**config.mk**
```make
export PLATFORM = asap7
export DESIGN_NAME = dl_rr_mux
export DESIGN_NICKNAME = d
export VERILOG_FILES = /design/src/rtl/dl_pkg.sv /design/src/rtl/dl_rr_arbiter.sv /design/src/rtl/dl_rr_mux.sv
export SDC_FILE = /design/constraint.sdc
export NUM_CORES = 1
export LEC_CHECK = 0
export ABC_AREA = 1
export BUFFER_PORTS_ARGS = -buffer_cell BUFx2_ASAP7_75t_R
export CORE_ASPECT_RATIO = 0.7
export CORE_UTILIZATION = 40
export CORNER = BC
export CTS_CLUSTER_SIZE = 16
export DETAILED_ROUTE_END_ITERATION = 7
export PLACE_DENSITY = 0.69
export SLEW_MARGIN = 20
export SYNTH_ARGS = -nofsm -noshare
export SYNTH_HDL_FRONTEND = slang
export SYNTH_HIERARCHICAL = 1
export SYNTH_MINIMUM_KEEP_SIZE = 0
export SYNTH_SLANG_ARGS = --single-unit
```
**constraint.sdc**
```tcl
# times in ps, capacitances in fF
create_clock -name clk -period 391 [get_ports clk]
set_input_delay 0 -clock clk [delete_from_list [all_inputs] [get_ports clk]]
set_output_delay 0 -clock clk [all_outputs]
set_load 1 [all_outputs]
```
**src/rtl/dl_pkg.sv**
```systemverilog
// Shared definitions for the dl_ stream library: the packet-lock state encoding
// and the select-width helper used to size channel indices.
package dl_pkg;

    typedef enum logic {
        DL_LOCK_IDLE   = 1'b0,
        DL_LOCK_LOCKED = 1'b1
    } dl_lock_e;

    // Width of a channel index. It is never zero, so a single-channel block still has a 1-bit select.
    function automatic int dl_sel_bits(input int n);
        return (n <= 1) ? 1 : $clog2(n);
    endfunction

endpackage

```
**src/rtl/dl_rr_arbiter.sv**
```systemverilog
// Combinational round-robin arbiter. It scans req starting at ptr, wraps modulo NUM_IN
// and honours an eligibility mask. Tie mask to all ones when the mask is not needed.
module dl_rr_arbiter
    import dl_pkg::*;
#(
    parameter  int NUM_IN   = 4,
    localparam int SEL_BITS = dl_sel_bits(NUM_IN)
) (
    input  logic [NUM_IN-1:0]   req,
    input  logic [SEL_BITS-1:0] ptr,
    input  logic [NUM_IN-1:0]   mask,
    output logic [NUM_IN-1:0]   grant,
    output logic [SEL_BITS-1:0] grant_idx,
    output logic                any_grant
);

    always_comb begin
        // NOTE: every output is given a default before the loop, so no path leaves it unassigned and no latch is inferred.
        grant     = '0;
        grant_idx = '0;
        any_grant = 1'b0;
        for (int k = 0; k < NUM_IN; k++) begin
            int idx;
            // ptr is always below NUM_IN, so one conditional subtract gives the wrap.
            idx = int'(ptr) + k;
            if (idx >= NUM_IN) idx = idx - NUM_IN;
            if (!any_grant && req[idx] && mask[idx]) begin
                any_grant  = 1'b1;
                grant[idx] = 1'b1;
                grant_idx  = SEL_BITS'(idx);
            end
        end
    end

endmodule

```
**src/rtl/dl_rr_mux.sv**
```systemverilog
// N-input round-robin stream mux with a registered output stage.
// Define DL_RR_MUX_LOCK_EN to hold the grant on one channel until it sends its in_last beat.
module dl_rr_mux
    import dl_pkg::*;
#(
    parameter  int NUM_BITS = 32,
    parameter  int NUM_IN   = 4,
    localparam int SEL_BITS = dl_sel_bits(NUM_IN)
) (
    input  logic                             clk,
    input  logic                             rst,
    input  logic [NUM_IN-1:0][NUM_BITS-1:0]  in_data,
    input  logic [NUM_IN-1:0]                in_valid,
    input  logic [NUM_IN-1:0]                in_last,
    output logic [NUM_IN-1:0]                in_ready,
    output logic [NUM_BITS-1:0]              out_data,
    output logic                             out_valid,
    output logic                             out_last,
    output logic [SEL_BITS-1:0]              out_sel,
    input  logic                             out_ready
);

    logic                load;
    logic                any_grant;
    logic [NUM_IN-1:0]   grant;
    logic [NUM_IN-1:0]   elig_mask;
    logic [SEL_BITS-1:0] rr_ptr;
    logic [SEL_BITS-1:0] grant_idx;
    logic [SEL_BITS-1:0] next_ptr;

`ifdef DL_RR_MUX_LOCK_EN
    dl_lock_e            lock_state;
    logic [SEL_BITS-1:0] lock_idx;

    always_comb begin
        elig_mask = '1;
        if (lock_state == DL_LOCK_LOCKED) begin
            elig_mask           = '0;
            elig_mask[lock_idx] = 1'b1;
        end
    end
`else
    assign elig_mask = '1;
`endif

    // The output slot is free when it is empty or being popped this cycle.
    assign load     = !out_valid || out_ready;
    assign in_ready = (load && !rst) ? grant : '0;
    assign next_ptr = (int'(grant_idx) == NUM_IN - 1) ? '0 : grant_idx + SEL_BITS'(1);

    dl_rr_arbiter #(
        .NUM_IN    (NUM_IN)
    ) u_arbiter (
        .req       (in_valid),
        .ptr       (rr_ptr),
        .mask      (elig_mask),
        .grant     (grant),
        .grant_idx (grant_idx),
        .any_grant (any_grant)
    );

    always_ff @(posedge clk) begin
        // NOTE: all state is flopped with non-blocking assignments, and the reset is a synchronous branch of the same block.
        if (rst) begin
            out_valid  <= 1'b0;
            out_data   <= '0;
            out_last   <= 1'b0;
            out_sel    <= '0;
            rr_ptr     <= '0;
`ifdef DL_RR_MUX_LOCK_EN
            lock_state <= DL_LOCK_IDLE;
            lock_idx   <= '0;
`endif
        end else if (load) begin
            if (any_grant) begin
                out_valid <= 1'b1;
                out_data  <= in_data[grant_idx];
                out_last  <= in_last[grant_idx];
                out_sel   <= grant_idx;
`ifdef DL_RR_MUX_LOCK_EN
                if (lock_state == DL_LOCK_IDLE) begin
                    rr_ptr <= next_ptr;
                    if (!in_last[grant_idx]) begin
                        lock_state <= DL_LOCK_LOCKED;
                        lock_idx   <= grant_idx;
                    end
                end else if (in_last[grant_idx]) begin
                    // Only lock_idx can be granted while locked, so next_ptr is lock_idx+1 here.
                    lock_state <= DL_LOCK_IDLE;
                    rr_ptr     <= next_ptr;
                end
`else
                rr_ptr <= next_ptr;
`endif
            end else begin
                out_valid <= 1'b0;
            end
        end
    end

endmodule

```
==> impl_results.md, run 1 <==
- WP data required: 431 ps
- Final period util: 100.3%
- Core area: 135.9 µm²
- First-pass DRT Iterations: 2
- Starting DRC count in detailed routing: 66
- Final wirelength: 1498 µm
- N_diodes: 0
- I/O Buffers: 178
- Post-synth ARST share: 0%
- Sequential area share after synthesis: 20.03%
- Clock sinks: 38
- Post-CTS Setup Bufs: 0
- Deepest clock path buffer count: 2
- Status: complete, but fails checks
- Critical path data arrival time: 433 ps
- Crit Reg-Reg Startpoint: rr_ptr[1]$_SDFFE_PP0P_
- Area growth syn-to-layout: 46.90%
- HP Start: in_data[98]
- Footprint of the multi-input gates: 38.16 µm²
- First-pass GRT wire length: 2432 µm
- Die Y: 11.84 µm
- Worst Reg2Reg Path Length in Cells: 15
- DR WL M3: 667 µm
- CP max FO: 67
- Violations in the final reports: negative setup slack
- Starting Density: 40.70%
- Synth top area share: 20.03%
- CP Launch Type: flip-flop
- H-tree levels: 2
- Number of CTS-inserted buffers: 5
- Total grt overflow: 0
- Final Critical Period: 392.2 ps
- Post-layout nets: 971
- Final setup vio count: 2
- Placed insts: 735
- Placer Congestion: 0.5611
- Vias in the first global route: 5517
- Synth Warn #: 33
- Final ANT Viol Nets: 0
- Slew headroom: 48.09%
- Fin cells: 903
- TritonCTS clock tree: done
- Storage element area: 11.08 µm²
- Syn Inst Count: 500
- Clk pin slew, worst setup/hold paths: 17 ps
- Via count: 5439
- Fmax achieved: 2550 MHz
- FF+latch count, synth: 38
- Total Routing Usage GR: 9.618%
- Pre-CTS WS: 43.94 ps
- Worst hold-check path type: primary input to flip-flop
- TNS Setup: -1.414 ps
- Worst Tran Pin Value: 166.1 ps
- DRC Markers: 0
- Layout cell share with drive strength beyond 1: 46.69%
- PnR worst setup slack: -1.224 ps
- Routed vias/inst: 6.023
- Max Cap Viol: 0
- Worst reg2reg setup slack: -1 ps
- FP Rows: 36
- Worst clock skew: 2.394 ps
- Final Hold Viols: 0
- RSZ-0062 raised after global routing: no
- Commonest non-fill, non-tap cells in the layout: BUFx2 (340), NOR2x1 (107), NAND2x1 (81)
- Mapped Avg Cell Area: 0.1107 µm²
- Slew Limit Fails: 0
- Most common cell after layout, fill and taps aside: BUFx2
- Largest net degree at the start of global routing: 68
- Ys flop type: DFFHQNx1
- Num ports: 179
- CTS root buffer: BUFx4
- Hold WS: 1.992 ps
- Critical path class: flip-flop to flip-flop
- WL M2: 555 µm
- Wirelength per Cell: 1.659 µm
- Cells on Worst Hold Path: 6
- Worst skew pair latency: 41 ps
- Mapped cell area: 55.33 µm²
- CP endpoint kind: flip-flop
- Die area: 190.1 µm²
- R2r endpoint: out_data[18]$_SDFFE_PP0P_
- Die extent in x: 16.06 µm
- Synth unique cells: 30
- Worst Hold End: out_data[2]$_SDFFE_PP0P_
- # fillers: 763
- M4 WL: 192 µm
- DP HPWL: 1060 µm
- Synth area leaders: DFFHQNx1 (20%), NOR2x1 (17%), AOI21x1 (17%)
- Cell taking the most area after synthesis: DFFHQNx1
[layer usage]
metal	GRT usage [%]	share of wire (%)	vias up
M6	0	0	0
M3	18.77	45	348
M2	21.59	37	2746
M5	2.154	5.5	2
M4	4.336	13	97
M1	-	-	2246
M7	0	0	-
[flip-flops by register name, summed over array words and instances, names as in the netlist]
register   flops
out_data      32
out_sel        2
rr_ptr         2
out_last       1
out_valid      1
[metrics by stage]
stage	utilization [%]	instance area, µm²
floorplan	-	55.77
global placement	50.55	68.72
detailed placement	50.55	68.72
CTS	59.16	80.42
global route	59.79	81.28
finish	59.79	81.28
[worst max-delay path, stage by stage, from the launching register on]
cell      delay (ps)
DFFHQNx1          36
INVx1             36
XOR2x2            42
NOR3x1            15
NOR2x1            19
NOR3x2            21
OAI21x1           19
NAND2x2           15
BUFx24            26
NAND2x1           36
AOI21x1           11
BUFx2             16
NOR2x1             6
BUFx2             14
AOI21x1            7
BUFx2             15
[kinds of logic after synthesis]
kind of cell	after synthesis	synth area share, %
AND/OR/NAND/NOR	210	34.55
buffers and inverters	83	11.36
XOR/XNOR	3	0.8696
flip-flops	38	20.03
AO/OA/AOI/OAI	165	33.12
other	1	0.07905
[synthesized netlist by cell type (2+ instances only)]
cell type  instances
NOR2x1           107
NAND2x1           85
AOI21x1           79
INVx1             41
OAI21x1           40
DFFHQNx1          38
AO21x1            36
BUFx2             14
BUFx6f            11
BUFx3              7
AND3x1             5
OA211x2            4
AOI211x1           3
BUFx5              3
NAND2x2            3
OA21x2             3
AND2x2             2
BUFx12f            2
INVx2              2
INVx3              2
NAND3x1            2
NOR2x2             2
XOR2x2             2
[worst max-delay path by stage]
stage | startpoint | endpoint | slack [ps] | depth (start not counted)
6_report | rr_ptr[1]$_SDFFE_PP0P_ | out_data[18]$_SDFFE_PP0P_ | -1 | 15
5_1_grt | rr_ptr[1]$_SDFFE_PP0P_ | out_data[24]$_SDFFE_PP0P_ | 3 | 15
4_1_cts | rr_ptr[0]$_SDFFE_PP0P_ | out_data[22]$_SDFFE_PP0P_ | 14 | 18
3_5_place_dp | rr_ptr[0]$_SDFFE_PP0P_ | out_data[9]$_SDFFE_PP0P_ | 44 | 14
3_3_place_gp | rr_ptr[0]$_SDFFE_PP0P_ | out_data[22]$_SDFFE_PP0P_ | 52 | 15
2_1_floorplan | rr_ptr[0]$_SDFFE_PP0P_ | out_data[0]$_SDFFE_PP0P_ | 109 | 17
[what timing repair did]
item	CTS	global route
gates resized for setup	0	3
setup endpoints to repair	0	27
hold endpoints to repair	34	3
hold buffers	152	10
[final cells by class]
| class | instances | area share (%) |
|---|---|---|
| clock buffer | 6 | 0.7713 |
| timing repair buffer | 352 | 32.79 |
| tie | 11 | 0.5919 |
| multi-input combinational | 378 | 46.94 |
| sequential | 38 | 13.63 |
| inverter | 46 | 2.691 |
| tap | 72 | 2.583 |
Power of run 1 is left out: the tool's default activity adds up to more than one toggle a clock period on the data nets, which glitch-free logic cannot reach.
==> run 2: changes to the inputs <==
--- a/config.mk
+++ b/config.mk
@@ -12,10 +12,8 @@
 export CORNER = BC
 export CTS_CLUSTER_SIZE = 16
 export DETAILED_ROUTE_END_ITERATION = 7
-export PLACE_DENSITY = 0.69
+export PLACE_DENSITY = 0.68
 export SLEW_MARGIN = 20
 export SYNTH_ARGS = -nofsm -noshare
 export SYNTH_HDL_FRONTEND = slang
-export SYNTH_HIERARCHICAL = 1
-export SYNTH_MINIMUM_KEEP_SIZE = 0
 export SYNTH_SLANG_ARGS = --single-unit
==> run 2 against run 1 <==
The flow finishes with violations (negative hold slack). Cell area is 1.9% higher. Die area grew 1.2%. Largest cell class unchanged. Critical endpoint is now out_data[27]$_SDFFE_PP0P_. Hold slack worse by 2.9 ps. Synthesized area increased by 1.4%.
==> impl_results.md, run 2 <==
- Comb pwr share: 82.4%
- Post-synth ARST share: 0%
- CP Launch Type: flip-flop
- Num ports: 179
- Routed vias/inst: 5.847
- Deepest clock path buffer count: 2
- Crit Reg-Reg Startpoint: rr_ptr[0]$_SDFFE_PP0P_
- Die extent in x: 16.15 µm
- PnR worst setup slack: 27.40 ps
- Synth unique cells: 28
- Cell taking the most area after synthesis: NAND2x1
- Critical path data arrival time: 405 ps
- Commonest non-fill, non-tap cells in the layout: BUFx2 (351), NAND2x1 (178), INVx1 (74)
- Mapped Avg Cell Area: 0.1044 µm²
- Via count: 5555
- Pre-CTS WS: 34.18 ps
- Cell-internal power: 1.030 mW
- H-tree levels: 2
- Placed insts: 769
- WP data required: 432 ps
- Synth Warn #: 1
- Starting Density: 40.94%
- Fmax achieved: 2750 MHz
- Worst Tran Pin Value: 131.5 ps
- TritonCTS clock tree: done
- Max reg flops: 32
- Die area: 192.3 µm²
- CTS root buffer: BUFx4
- Mapped cell area: 56.09 µm²
- Status: complete, but fails checks
- Most common cell after layout, fill and taps aside: BUFx2
- Ys flop type: DFFHQNx1
- Clock power share: 4.4%
- Leakage power: 50.85 nW
- Sw frac: 51.77%
- Die Y: 11.91 µm
- Switching power: 1.106 mW
- Worst hold-check path type: primary input to flip-flop
- Hold WS: -0.9479 ps
- DP HPWL: 1172 µm
- Syn nets: 676
- Number of CTS-inserted buffers: 5
- Critical path class: flip-flop to flip-flop
- Starting DRC count in detailed routing: 58
- Worst clock skew: 2.191 ps
- Biggest register: out_data
- Final period util: 92.99%
- GR Layer Usage M3: 20.06%
- Pwr Total: 2.136 mW
- TNS Setup: 0 ps
- N_diodes: 0
- Slew headroom: 58.91%
- Biggest regs: out_data x32, out_sel x2, rr_ptr x2
- Final Critical Period: 363.6 ps
- Final setup vio count: 0
- GR Util M2: 22.31%
- Slew Limit Fails: 0
- M4 Usage GRT: 4.170%
- CP Launch Point: rr_ptr[0]$_SDFFE_PP0P_
- Post-layout nets: 1016
- HP Start: in_data[97]
- Vias in the first global route: 5691
- Gr busiest metal: M2
- Violations in the final reports: negative hold slack
- Fin util: 60.46%
- Synth top area share: 27.76%
- Sequential Power Share: 13.2%
- RSZ-0062 raised after global routing: no
- Clock sinks: 38
- FF+latch count, synth: 38
- Wirelength per Cell: 1.637 µm
- Cell Pwr Density: 25790 nW/µm²
- FP Rows: 36
- First-pass DRT Iterations: 4
- Syn Inst Count: 537
- Sequential area share after synthesis: 19.76%
- Area growth syn-to-layout: 47.67%
- Leading cell types by count after synthesis: NAND2x1 (178), INVx1 (74), AOI21x1 (73), OAI21x1 (43)
- DRC Markers: 0
- Placer Congestion: 0.5773
- Total grt overflow: 0
- CP endpoint kind: flip-flop
- Final wirelength: 1555 µm
- Largest net degree at the start of global routing: 34
- Max Cap Viol: 0
- Final Hold Viols: 6
- Synth area leaders: NAND2x1 (28%), DFFHQNx1 (20%), AOI21x1 (15%)
- Layout cell share with drive strength beyond 1: 46.92%
- CP max FO: 22
- First-pass GRT wire length: 2534 µm
- Final ANT Viol Nets: 0
- VDD IR max: 8.469 mV
- Most frequent cell after synthesis: NAND2x1
- Clk pin slew, worst setup/hold paths: 18 ps
- Total Routing Usage GR: 10.04%
- Final instance area: 82.83 µm²
- Area post-placement: 69.43 µm²
- Fin cells: 950
- Core area: 137.0 µm²
- I/O Buffers: 178
- Worst skew pair latency: 42 ps
-- run 2: changes by cell type after synthesis, moves of 3 or more --
cell	change
AO21x1	-27
AOI21x1	-6
AND2x2	+19
BUFx5	-3
NOR2x1	-69
OA21x2	+5
INVx1	+33
NAND2x1	+93
AND3x1	+3
OAI21x1	+3
-- run 2: path summary, 6_finish.rpt --
check	slack [ps]	to	depth (start not counted)
max	27	out_data[27]$_SDFFE_PP0P_	14
min	-0.9	out_data[1]$_SDFFE_PP0P_	6
max reg2reg	27	out_data[27]$_SDFFE_PP0P_	14
min reg2reg	42	out_sel[1]$_SDFFE_PP0P_	1
-- run 2: per-layer routing --
| layer | routed length, µm | vias up |
|---|---|---|
| M7 | 0 | - |
| M3 | 699 | 343 |
| M2 | 586 | 2788 |
| M5 | 66 | 0 |
| M1 | - | 2341 |
| M4 | 202 | 83 |
| M6 | 0 | 0 |
-- run 2: power groups by stage --
stage                     combinational [mW]  clock [mW]  sequential [mW]
final                                   1.76      0.0934            0.282
after CTS                               1.74      0.0943            0.281
after detailed placement                1.43           0            0.287
after floorplan                         1.29           0            0.271
after global placement                  1.41           0            0.286
after global routing                    1.85      0.0980            0.284
-- run 2: timing repair --
action / 4_1_cts / 5_1_grt
endpoints found under the setup margin: 0 / 6
gates resized for setup: 0 / 1
hold buffers: 158 / 15
setup buffers: 0 / 0
endpoints found under the hold margin: 34 / 9
-- run 2: layout make-up --
| class | instances | area [µm²] |
|---|---|---|
| multi-input combinational | 392 | 38.58 |
| tap | 72 | 2.100 |
| timing repair buffer | 363 | 26.81 |
| clock inverter | 2 | 0.1458 |
| inverter | 77 | 3.470 |
| fill | 749 | 54.16 |
| sequential | 38 | 11.10 |
| clock buffer | 6 | 0.6269 |
-- run 2: cell families (layout without fill, tap and decap cells) --
kind of cell	count (synthesis)	count (layout)	share of synthesized area, %
XOR/XNOR	2	2	0.5719
AO/OA/AOI/OAI	139	139	28.44
buffers and inverters	107	448	11.46
flip-flops	38	38	19.76
AND/OR/NAND/NOR	251	251	39.77
-- run 2: critical path: stages, from the launching register on --
cell      delay (ps)
DFFHQNx2          71
INVx5             21
NOR2x1            16
NOR2x1            18
NOR2x1            19
OAI21x1           16
NOR2x1            19
AOI21x1           20
NAND2x2           24
NOR2x2            46
INVx2             28
OAI21x1           13
BUFx2             15
NOR2x1             6
BUFx2             14
No activity file was read; power rests on OpenSTA's default activity.
